`src/rtl/wb_port_arbiter.sv`:
```
// wb_port_arbiter
// Shares the single register-file write port between the in-order pipeline
// writeback stream and an out-of-band multi-cycle unit (mul/div).
// Multi-cycle results wait in a small FIFO and are written in idle writeback
// slots. A head that starves gets a forced one-cycle pipeline stall.
// Younger pipeline writes squash queued results to the same rd, which keeps
// write-after-write ordering intact.
//
// Ports
//   clk, rst_n           clock, synchronous active-low reset
//   wb_regwrt_i          pipeline WB write request
//   wb_alu_to_reg_i      1 = ALU result, 0 = memory result
//   wb_alu_res_i         pipeline ALU result
//   wb_mem_res_i         pipeline memory data
//   wb_rd_i              pipeline destination register
//   mc_valid_i           multi-cycle result offered
//   mc_ready_o           FIFO can accept (combinational)
//   mc_rd_i, mc_data_i   multi-cycle destination / result
//   rf_we_o              register-file write enable (registered)
//   rf_waddr_o           register-file write address (registered)
//   rf_wdata_o           register-file write data (registered)
//   stall_o              freeze IF..WB pipeline registers (registered)
//   fifo_count_o         occupied FIFO slots, valid or squashed
module wb_port_arbiter #(
  parameter int unsigned DEPTH        = 2,
  parameter int unsigned STARVE_LIMIT = 4
) (
  input  logic                     clk,
  input  logic                     rst_n,
  input  logic                     wb_regwrt_i,
  input  logic                     wb_alu_to_reg_i,
  input  logic [31:0]              wb_alu_res_i,
  input  logic [31:0]              wb_mem_res_i,
  input  logic [5:0]               wb_rd_i,
  input  logic                     mc_valid_i,
  output logic                     mc_ready_o,
  input  logic [5:0]               mc_rd_i,
  input  logic [31:0]              mc_data_i,
  output logic                     rf_we_o,
  output logic [5:0]               rf_waddr_o,
  output logic [31:0]              rf_wdata_o,
  output logic                     stall_o,
  output logic [$clog2(DEPTH):0]   fifo_count_o
);

  localparam int unsigned AW = $clog2(DEPTH);
  localparam int unsigned CW = AW + 1;
  localparam int unsigned WW = 4;

  // FIFO storage and bookkeeping
  logic [DEPTH-1:0] vld_q, vld_d;
  logic [5:0]       rd_q  [DEPTH];
  logic [31:0]      dat_q [DEPTH];
  logic [AW-1:0]    rp_q, rp_d;
  logic [AW-1:0]    wp_q, wp_d;
  logic [CW-1:0]    cnt_q, cnt_d;
  logic [WW-1:0]    wait_q, wait_d;

  // Registered outputs
  logic             we_q, we_d;
  logic [5:0]       waddr_q, waddr_d;
  logic [31:0]      wdata_q, wdata_d;
  logic             stall_q, stall_d;

  // Per-cycle decisions
  logic             fifo_empty;
  logic             head_vld;
  logic             push;
  logic             pipe_wr;
  logic             head_wr;
  logic             pop;
  logic             head_squash;
  logic [WW-1:0]    wait_inc;

  assign mc_ready_o   = rst_n & (cnt_q < CW'(DEPTH));
  assign rf_we_o      = we_q;
  assign rf_waddr_o   = waddr_q;
  assign rf_wdata_o   = wdata_q;
  assign stall_o      = stall_q;
  assign fifo_count_o = cnt_q;

  // Grant, squash, FIFO and starvation next-state
  always_comb begin
    vld_d    = vld_q;
    rp_d     = rp_q;
    wp_d     = wp_q;
    cnt_d    = cnt_q;
    wait_d   = wait_q;
    we_d     = 1'b0;
    waddr_d  = waddr_q;
    wdata_d  = wdata_q;
    stall_d  = 1'b0;

    fifo_empty  = (cnt_q == CW'(0));
    head_vld    = !fifo_empty && vld_q[rp_q];
    push        = mc_valid_i && mc_ready_o;
    // During a stall the WB buffer is frozen; its request is re-presented later
    pipe_wr     = !stall_q && wb_regwrt_i;
    head_wr     = head_vld && (stall_q || !wb_regwrt_i);
    // Squashed heads are discarded whether or not the pipeline writes
    pop         = !fifo_empty && (head_wr || !vld_q[rp_q]);
    head_squash = pipe_wr && (rd_q[rp_q] == wb_rd_i);
    wait_inc    = (wait_q == WW'(15)) ? wait_q : wait_q + WW'(1);

    // Port grant
    if (head_wr) begin
      we_d    = 1'b1;
      waddr_d = rd_q[rp_q];
      wdata_d = dat_q[rp_q];
    end else if (pipe_wr) begin
      we_d    = 1'b1;
      waddr_d = wb_rd_i;
      wdata_d = wb_alu_to_reg_i ? wb_alu_res_i : wb_mem_res_i;
    end

    // WAW squash of every queued entry the younger pipeline write supersedes
    if (pipe_wr) begin
      for (int i = 0; i < DEPTH; i++) begin
        if (rd_q[i] == wb_rd_i) vld_d[i] = 1'b0;
      end
    end

    // Push lands in a free slot; it is squashed too if it targets the same rd
    if (push) begin
      vld_d[wp_q] = !(pipe_wr && (mc_rd_i == wb_rd_i));
      wp_d        = wp_q + AW'(1);
    end

    if (pop) rp_d = rp_q + AW'(1);

    cnt_d = cnt_q + CW'(push) - CW'(pop);

    // Starvation tracking: only a valid head left unserved accumulates wait
    if (pop || fifo_empty) begin
      wait_d = '0;
    end else if (head_vld) begin
      wait_d = wait_inc;
      // Skip the stall if this cycle's pipeline write just squashed the head
      if (!stall_q && !head_squash && (wait_inc >= WW'(STARVE_LIMIT))) begin
        stall_d = 1'b1;
      end
    end else begin
      wait_d = '0;
    end
  end

  // State and output registers
  always_ff @(posedge clk) begin
    if (!rst_n) begin
      vld_q   <= '0;
      rp_q    <= '0;
      wp_q    <= '0;
      cnt_q   <= '0;
      wait_q  <= '0;
      we_q    <= 1'b0;
      waddr_q <= '0;
      wdata_q <= '0;
      stall_q <= 1'b0;
      for (int i = 0; i < DEPTH; i++) begin
        rd_q[i]  <= '0;
        dat_q[i] <= '0;
      end
    end else begin
      vld_q   <= vld_d;
      rp_q    <= rp_d;
      wp_q    <= wp_d;
      cnt_q   <= cnt_d;
      wait_q  <= wait_d;
      we_q    <= we_d;
      waddr_q <= waddr_d;
      wdata_q <= wdata_d;
      stall_q <= stall_d;
      if (push) begin
        rd_q[wp_q]  <= mc_rd_i;
        dat_q[wp_q] <= mc_data_i;
      end
    end
  end

endmodule

```
`config.mk`:
```
export PLATFORM = ihp-sg13g2
export DESIGN_NAME = wb_port_arbiter
export DESIGN_NICKNAME = d
export VERILOG_FILES = /design/src/rtl/wb_port_arbiter.sv
export SDC_FILE = /design/constraint.sdc
export NUM_CORES = 1
export LEC_CHECK = 0
export BUFFER_PORTS_ARGS = -buffer_cell sg13g2_buf_4
export CORE_MARGIN = 17
export CORE_UTILIZATION = 54
export CTS_CLUSTER_DIAMETER = 150
export DETAILED_ROUTE_END_ITERATION = 16
export HOLD_SLACK_MARGIN = 0.08
export PLACE_DENSITY_LB_ADDON = 0.08
export SYNTH_ARGS = -nofsm -noshare
export SYNTH_HDL_FRONTEND = slang
export SYNTH_SLANG_ARGS = --single-unit
export TNS_END_PERCENT = 10
```
`constraint.sdc`:
```
create_clock -name clk -period 1.3 [get_ports clk]
set_input_delay 0 -clock clk [delete_from_list [all_inputs] [get_ports clk]]
set_output_delay 0 -clock clk [all_outputs]
set_load 0.01 [all_outputs]
```
**After elaboration in Yosys (flattened, before gate mapping)**

Memories as Yosys holds them, arrays and structs flattened. A register that Yosys moved wholly into a read port is not among the register bits.
Cells that the tools add are included.

- Register bits: 50
- Bits in writable memories: 76
- Bits of input ports: 113
- Output and inout bits: 43
- Logic and storage cells: 85
- Memories: 2

- $add $sub $neg: 5
- Magnitude comparators: 5
- Equality and inequality tests: 5
- Multiplexer cells: 32
- Bitwise logic cells: 3
- Reductions and logical operators: 24

Memory list:

| name | words | bits a word | rd ports | clocked after memory_dff | wr ports | RTL line | source |
|---|---|---|---|---|---|---|---|
| dat_q | 2 | 32 | 1 | 1 | 2 | 53 | `logic [31:0] dat_q [DEPTH];` |
| rd_q | 2 | 6 | 3 | 1 | 2 | 52 | `logic [5:0] rd_q [DEPTH];` |

Operators by type and width:

| cell | count |
|---|---|
| $mux 32 | 4 |
| $reduce_or 32->1 | 1 |
| $eq 6x6->1 | 4 |
| $mux 1 | 20 |
| $mux 6 | 3 |
| $logic_and 1x1->1 | 10 |
| $logic_not 1->1 | 6 |
| $reduce_or 6->1 | 1 |
| $add 4x1->4 const B | 1 |
| $eq 4x4->1 const B | 1 |
| $ge 4x3->1 const B | 1 |
| $lt 1x2->1 const B | 2 |
| $mux 2 | 2 |
| $mux 4 | 1 |
| $logic_or 1x1->1 | 3 |
| $reduce_or 3->1 | 1 |
| $add 1x1->1 const B | 2 |
| $add 2x1->2 | 1 |
| $bwmux 2 | 1 |
| $logic_not 2->1 | 1 |
| $lt 2x2->1 const B | 1 |
| $not 1->1 | 2 |
| $reduce_bool 2->1 | 1 |
| $sub 2x1->2 | 1 |
| other kinds (3) | 3 |

**Logic depth before layout (Yosys ltp)**

Gate-level depths: netlist (run 1).

- Depth after elaboration: 8
- Gate-level depth with buffers: 8
- Mapped depth without buffers: 4

**Least setup slack after synthesis (run 1)**

Ideal clock, no wire load.

- Kind: register -> register
- Start point: register cnt_q[1] (netlist: fifo_count_o[1])
- End point: register wdata_q[18] (netlist: rf_wdata_o[18])
- Setup time: 0.126 ns
- Arrival time: 0.887 ns
- Data required time: 1.174 ns
- Setup slack: 0.287 ns
- Cell stages (with the launch flop): 9
- Buffers on the path: 4
- Clock period less this slack: 1.013 ns
- Cells stage by stage: dfrbpq_1 > buf_8 > or2_2 > buf_8 > buf_4 > buf_4 > nand4_1 > a21oi_1 > nor3_1

- Cells in the longest elaborated chain, start to end: 5
- Elaborated cells on any way between the ends: 6
- Classes of those cells: 1 x mux; 5 x reduce/logical

RTL lines:

| what | RTL line | source |
|---|---|---|
| start: declaration | 56 | `logic [CW-1:0] cnt_q, cnt_d;` |
| start signal: assignment | 167 | `cnt_q <= cnt_d;` |
| $logic_not 2->1 * | 94 | `fifo_empty = (cnt_q == CW'(0));` |
| $logic_not 1->1 * | 95 | `head_vld = !fifo_empty && vld_q[rp_q];` |
| $logic_and 1x1->1 * | 95 |  |
| $logic_and 1x1->1 * | 99 | `head_wr = head_vld && (stall_q \|\| !wb_regwrt_i);` |
| $mux 32 or $reduce_bool 2->1 (tied branches) | - |  |
| end signal: assignment | 171 | `wdata_q <= wdata_d;` |
| end: declaration | 62 | `logic [31:0] wdata_q, wdata_d;` |

Every way passes the cells marked *; elsewhere a longest branch is shown, timed or not.
A chain may end at the register's enable or synchronous reset.

==> out/metrics.yaml, run 1 <==
die_x_um: 190
p_per_area_nw_per_um2: 628
regToRegSetupSlack_ns: 0.06
violations: "max-fanout violations"
min_path_type: "primary input to flop"
cts_setup_buffers: 0
power.total_mw: 12.3
clock_skew_ns: 0.00719
timing.hold.ws_ns: 0.176
dp_slack_ns: 0.121
cp_num_buf_inv: 2
rows: 40
wl_um: 30100
synth_mux_area_share_pct: 5.41
synth_comb_area_leader: "simple AND/OR/NAND/NOR gates"
rsz0062_at_grt: "true"
h-tree-depth: 5
synth_compound_area_share_pct: 13.2
slew_violations: 0
drc: 0
num_io_pins: 156
clock_sinks: 127
r2r-end: "dat_q[0][5]"
p_leak_nw: 423
path_max_fanout: 8
yosysSeqAreaShare_pct: 47.6
cts.clk_slew.worst_paths_ns: 0.02
grt_pass1_wl_um: 47000
insertion_delay_ns: 0.37
drv_fanout: 1
portBuffers: 155
maxCapViolations: 0
wl_per_cell_um: 23.3
fin_ws_ns: 0.0578
setup_violations: 0
grt_pass1_vias: 7111
fin_nets: 1410
status: "complete, but fails checks"
mappedNetlistArea_um2: 13100
path_class: "flop to flop"
fmax_mhz: 805
hold_violations: 0
cts_tree: "done"
first_pass_iters: 4
cts_root_buffer: "buf_8"
final_cells: 1296
placed_cells: 1134
grt_max_degree: 17
startpoint_type: "flop"
dieHeight_um: 190
cts_buffers: 49
nWellTaps: 0
synth_cell_type_count: 27
slowest_stage: "dlygate4sd3_1"
antenna_found_initial: 0
via_count: 6928
overflow: 0
r2r_cells: 6
crit_path_end_kind: "flop"
wl_metal3_um: 11900
drt_iter0_drc: 467
min_from: "mc_data_i[29]"
yosys_warnings: 1
synthCells: 815
crit_path_cell_trace: "nand3b_1, nor2_2, buf_8, nand2_1, dlygate4sd3_1, o21ai_1"
synth-seq-cells: 127
initial_utilization_pct: 55.8
peakVddDrop_v: 0.0125
drive_gt1_share_pct: 18.1
critPathMaxStageDelay_ns: 0.38
period_needed_ns: 1.24
ant_nets: 0
via_per_inst: 5.35
crit_family: "buffers and inverters"
worst_slew_pin_slew_ns: 0.265
core_area_um2: 23400
routabilityCongestion: 0.520
min_to: "dat_q[0][29]"
n_antenna_cell: 0
area_delta_synth_final_pct: 50.0
wl_metal4_um: 950
hpwlAfterDp_um: 20800
metal2_length_um: 17200
syn_avg_cell_area_um2: 16.1
grt.total_usage_pct: 11.3
critPathRequiredTime_ns: 1.54
arrival_ns: 1.48
clock_path_buffers: 3
die_area_um2: 36000
synthXorXnorAreaFrac_pct: 2.88
min_period_over_period_pct: 95.6
reg2reg_from: "fifo_count_o[1]"
max_slew_margin_pct: 89.4
worstHoldPathCells: 4
synthSimpleGateAreaFrac_pct: 22.8
[report_power, final]
group / total, mW / internal [mW] / switching [mW]
sequential: 5.71 / 5.61 / 0.0993
clock: 5.13 / 3.64 / 1.49
combinational: 1.50 / 0.856 / 0.642
[cell type report]
| cell class | count | area (um^2) |
|---|---|---|
| timing repair buffer | 384 | 5140 |
| fill | 873 | 3820 |
| multi-input combinational | 602 | 5800 |
| sequential | 127 | 6220 |
| clock buffer | 49 | 1500 |
| clock inverter | 1 | 5.44 |
| inverter | 6 | 32.7 |
| tie | 127 | 922 |
[metrics by stage]
stage	setup TNS, ns	instance area, um^2	utilization (%)
final	0	19600	83.7
after global routing	-0.00750	19600	83.7
after CTS	0	19600	83.7
after detailed placement	0	16300	69.4
after global placement	0	16300	69.4
after floorplan	0	14000	-
[state kept, by name (all words and copies together), names as in the netlist, 2 cells and up, named ones only]
signal,flops
dat_q,64
rf_wdata_o,32
rd_q,12
rf_waddr_o,6
wait_q,4
fifo_count_o,2
vld_q,2
[cell usage in the layout (no fill, tap or decap), types with 2 or more instances in the layout]
cell and instances:
a21o_1 40, a21oi_1 49, and4_1 2, buf_1 89, buf_16 16, buf_2 14
buf_4 160, buf_8 42, dfrbpq_1 127, dlygate4sd3_1 112, inv_1 7, mux2_1 39
nand2_1 191, nand2b_1 34, nand3_1 10, nand3b_1 7, nand4_1 34, nor2_1 40
nor2_2 2, nor2b_1 2, nor3_1 38, nor4_1 2, o21ai_1 82, tiehi 127
xnor2_1 11, xor2_1 15
[cell usage after synthesis, drive strengths merged]
cell    count  share of area, %
a21oi      49               3.4
and4        2              0.22
a21o       40               3.9
xor2       15               1.7
nand2b     34               2.4
nand2     191                11
tiehi       1             0.055
mux2       39               5.4
or2         1             0.083
nand4      34               2.8
and3        1             0.097
nor2       42               2.3
nand3b      7              0.68
a221oi      1              0.11
nand3      10              0.69
a22oi       1             0.083
nor2b       2              0.14
xnor2      11               1.2
dfrbpq    127                48
nor4        2              0.17
inv         6              0.25
buf        79               7.9
o21ai      82               5.7
nor3       38               2.6
[per-layer routing]
layer	share of wire [%]	vias up	global-route usage, %
Metal5	0	-	0
Metal4	3.2	0	0.198
Metal3	40	136	15.9
Metal2	57	3088	30.7
Metal1	-	3704	-
[repair_timing]
action / CTS / global route
hold buffers: 112 / 0
gates resized for setup: 0 / 3
hold endpoints to repair: 124 / 0
endpoints found under the setup margin: 0 / 2
[worst max path at each step]
| stage | from | endpoint | slack [ns] | cells after the start |
|---|---|---|---|---|
| 2_1_floorplan | fifo_count_o[1] | rf_wdata_o[18] | 0.29 | 8 |
| 3_3_place_gp | fifo_count_o[0] | rf_wdata_o[25] | 0.15 | 6 |
| 3_5_place_dp | fifo_count_o[0] | rf_wdata_o[26] | 0.12 | 6 |
| 4_1_cts | fifo_count_o[1] | dat_q[0][5] | 0.07 | 6 |
| 5_1_grt | fifo_count_o[1] | dat_q[0][5] | -0.007 | 6 |
| 6_report | fifo_count_o[1] | dat_q[0][5] | 0.06 | 6 |
[worst register-to-register path, stage by stage, from the launching register on]
cell           delay [ns]
dfrbpq_1             0.19
nand3b_1             0.22
nor2_2               0.12
buf_8                0.11
nand2_1              0.05
dlygate4sd3_1        0.38
o21ai_1              0.04
[cell families after synthesis]
kind of cell,count (synthesis)
compound gates,173
buf+inv,85
mux,39
other cells,1
flops,127
simple gates,364
xor+xnor,26
Note: power is estimated with default switching activity, not from simulation.
==> run 2, diff against run 1 <==
--- a/config.mk
+++ b/config.mk
@@ -5,6 +5,7 @@
 export SDC_FILE = /design/constraint.sdc
 export NUM_CORES = 1
 export LEC_CHECK = 0
+export ABC_AREA = 1
 export BUFFER_PORTS_ARGS = -buffer_cell sg13g2_buf_4
 export CORE_MARGIN = 17
 export CORE_UTILIZATION = 54
==> out/metrics.yaml, run 2 <==
status: "complete, but fails checks"
violations: "max-fanout violations"
hold_violations: 0
clockPowerShare_pct: 42.3
grt_pass1_wl_um: 48300
p_per_area_nw_per_um2: 650
portBuffers: 155
totalNegativeSetupSlack_ns: 0
cpMostUsedCell: "nand2_1"
regMostFlops: "dat_q"
crit_family: "buffers and inverters"
drt_iter0_drc: 531
metal2_length_um: 17400
slowest_stage: "dfrbpq_1"
clock_skew_ns: 0.00569
fin_nets: 1424
cp_num_buf_inv: 4
p_int_mw: 9.92
power.total_mw: 12.1
wl_metal3_um: 12100
crit_path_cell_trace: "inv_1, nand2_1, inv_1, a21oi_2, and2_1, buf_2, buf_2, nand2_1, nand2_1"
rsz0062_at_grt: "false"
slew_violations: 0
path_class: "flop to flop"
die_x_um: 184
routabilityCongestion: 0.551
grt_max_degree: 17
yosysSeqAreaShare_pct: 51.0
sw_frac_of_total_pct: 18.3
num_io_pins: 156
mappedNetlistArea_um2: 12200
arrival_ns: 1.46
core_area_um2: 22100
antenna_found_initial: 0
largest_reg_flops: 64
layout_commonest_cell: "nand2_1"
peakVddDrop_v: 0.0198
wl_metal4_um: 1600
setup_violations: 0
drc: 0
yosysMostFrequentCell: "nand2_1"
via_per_inst: 5.31
drv_fanout: 1
maxCapViolations: 0
initial_utilization_pct: 55.3
cts_root_buffer: "buf_8"
synth-seq-cells: 127
hpwlAfterDp_um: 20400
path_max_fanout: 8
yosys.area.top_type_share_pct: 51.0
combPwrFrac_pct: 11.0
yosys_warnings: 1
cts.clk_slew.worst_paths_ns: 0.03
fin_util_pct: 84.6
critPathMaxStageDelay_ns: 0.19
via_count: 6962
clock_sinks: 127
grt.total_usage_pct: 12.5
p_leak_nw: 394
nWellTaps: 0
synthCells: 840
synthTopCellsByArea: "dfrbpq_1 51%, nand2_1 17%, o21ai_1 7.7%, nand3_1 4.6%, a21oi_1 3.3%"
fmax_mhz: 826
p_sw_mw: 2.22
ys.flop_type: "dfrbpq_1"
rows: 39
dieHeight_um: 184
wl_per_cell_um: 23.8
critPathRequiredTime_ns: 1.55
cts_tree: "done"
h-tree-depth: 5
min_path_type: "primary input to flop"
overflow: 0
wl_um: 31100
first_pass_iters: 4
fillCellCount: 797
p_seq_share_pct: 46.8
grt_pass1_vias: 7111
yosysTopAreaCell: "dfrbpq_1"
syn_avg_cell_area_um2: 14.5
startpoint_type: "flop"
cts_buffers: 49
min_period_over_period_pct: 93.1
layout_common_cells: "278 x nand2_1, 157 x buf_4, 127 x dfrbpq_1, 127 x tiehi, 108 x dlygate4sd3_1"
timing.hold.ws_ns: 0.0720
die_area_um2: 34000
worst_slew_pin_slew_ns: 0.223
n_antenna_cell: 0
period_needed_ns: 1.21
max_slew_margin_pct: 91.1
netlist_top_cells_count: "278 x nand2_1, 127 x dfrbpq_1, 103 x o21ai_1"
clock_path_buffers: 3
drive_gt1_share_pct: 18.9
area_delta_synth_final_pct: 53.2
ant_nets: 0
insertion_delay_ns: 0.37
crit_path_end_kind: "flop"
synth_cell_type_count: 25
-- run 2: cell types whose count changed in the layout (fill, tap and decap cells not counted), sizes merged, moves of 14 or more --
cell	change
mux2	-39
xor2	-14
nand2	+98
nor2b	+24
nand4	-33
inv	+59
nand3	+52
o21ai	+21
buf	-35
a21o	-40
nor3	-37
-- run 2: repair_timing --
action                     in CTS  in global routing
resized for setup               0                  3
setup endpoints to repair       0                 24
hold endpoints to repair      126                  0
hold buffers                  108                  0
setup buffers                   0                  0
-- run 2: area by class of cell --
| class | instances | area, um^2 | share of cell area, % |
|---|---|---|---|
| clock buffer | 49 | 1500 | 8.05 |
| clock inverter | 1 | 5.44 | 0.0291 |
| inverter | 65 | 363 | 1.94 |
| multi-input combinational | 596 | 4980 | 26.7 |
| sequential | 127 | 6220 | 33.3 |
| tie | 127 | 922 | 4.93 |
| timing repair buffer | 345 | 4690 | 25.1 |
-- run 2: final timing paths --
kind	startpoint	endpoint	slack, ns	cells after the start
min	wb_mem_res_i[28]	rf_wdata_o[28]	0.07	6
min reg2reg	dat_q[0][25]	dat_q[0][25]	0.29	2
max	stall_o	rf_wdata_o[5]	0.09	9
max reg2reg	stall_o	rf_wdata_o[5]	0.09	9
-- run 2: worst register-to-register path, delay by kind of cell, from the launching register on --
family                 cells  stage delay, ns
buffers and inverters      4            0.43
AO/OA/AOI/OAI              1            0.10
AND/OR/NAND/NOR            4            0.36
flip-flops                 1            0.19
-- run 2: routing by layer --
layer	global-route usage, %	vias to the layer above	share of wire (%)
Metal2	33.8	3119	56
Metal3	17.4	250	39
Metal1	-	3588	-
Metal4	0.899	5	5.1
Metal5	0	-	0.087
-- run 2: power by group through the flow --
| stage | Combinational (mW) | Sequential, mW | Clock [mW] |
|---|---|---|---|
| after global placement | 1.04 | 5.71 | 0 |
| after floorplan | 0.594 | 5.70 | 0 |
| after CTS | 1.29 | 5.68 | 5.11 |
| final | 1.33 | 5.68 | 5.13 |
| after detailed placement | 1.05 | 5.72 | 0 |
| after global routing | 1.46 | 5.70 | 5.32 |
-- run 2: kinds of logic (layout without fill, tap and decap cells) --
kind of cell / count (synthesis) / after routing / synth area share [%]
AO/OA/AOI/OAI: 148 / 148 / 11.0
AND/OR/NAND/NOR: 433 / 433 / 28.0
flip-flops: 127 / 127 / 51.0
XOR/XNOR: 15 / 15 / 1.78
other: 1 / 127 / 0.0595
buffers and inverters: 116 / 460 / 8.15
-- run 2: through the flow --
| stage | instances | worst slack [ns] | area [um^2] |
|---|---|---|---|
| after floorplan | 966 | 0.344 | 13100 |
| after global placement | 1152 | 0.142 | 15400 |
| after detailed placement | 1152 | 0.127 | 15400 |
| after CTS | 1310 | 0.0970 | 18700 |
| after global routing | 1310 | 0.00102 | 18700 |
| final | 1310 | 0.0895 | 18700 |
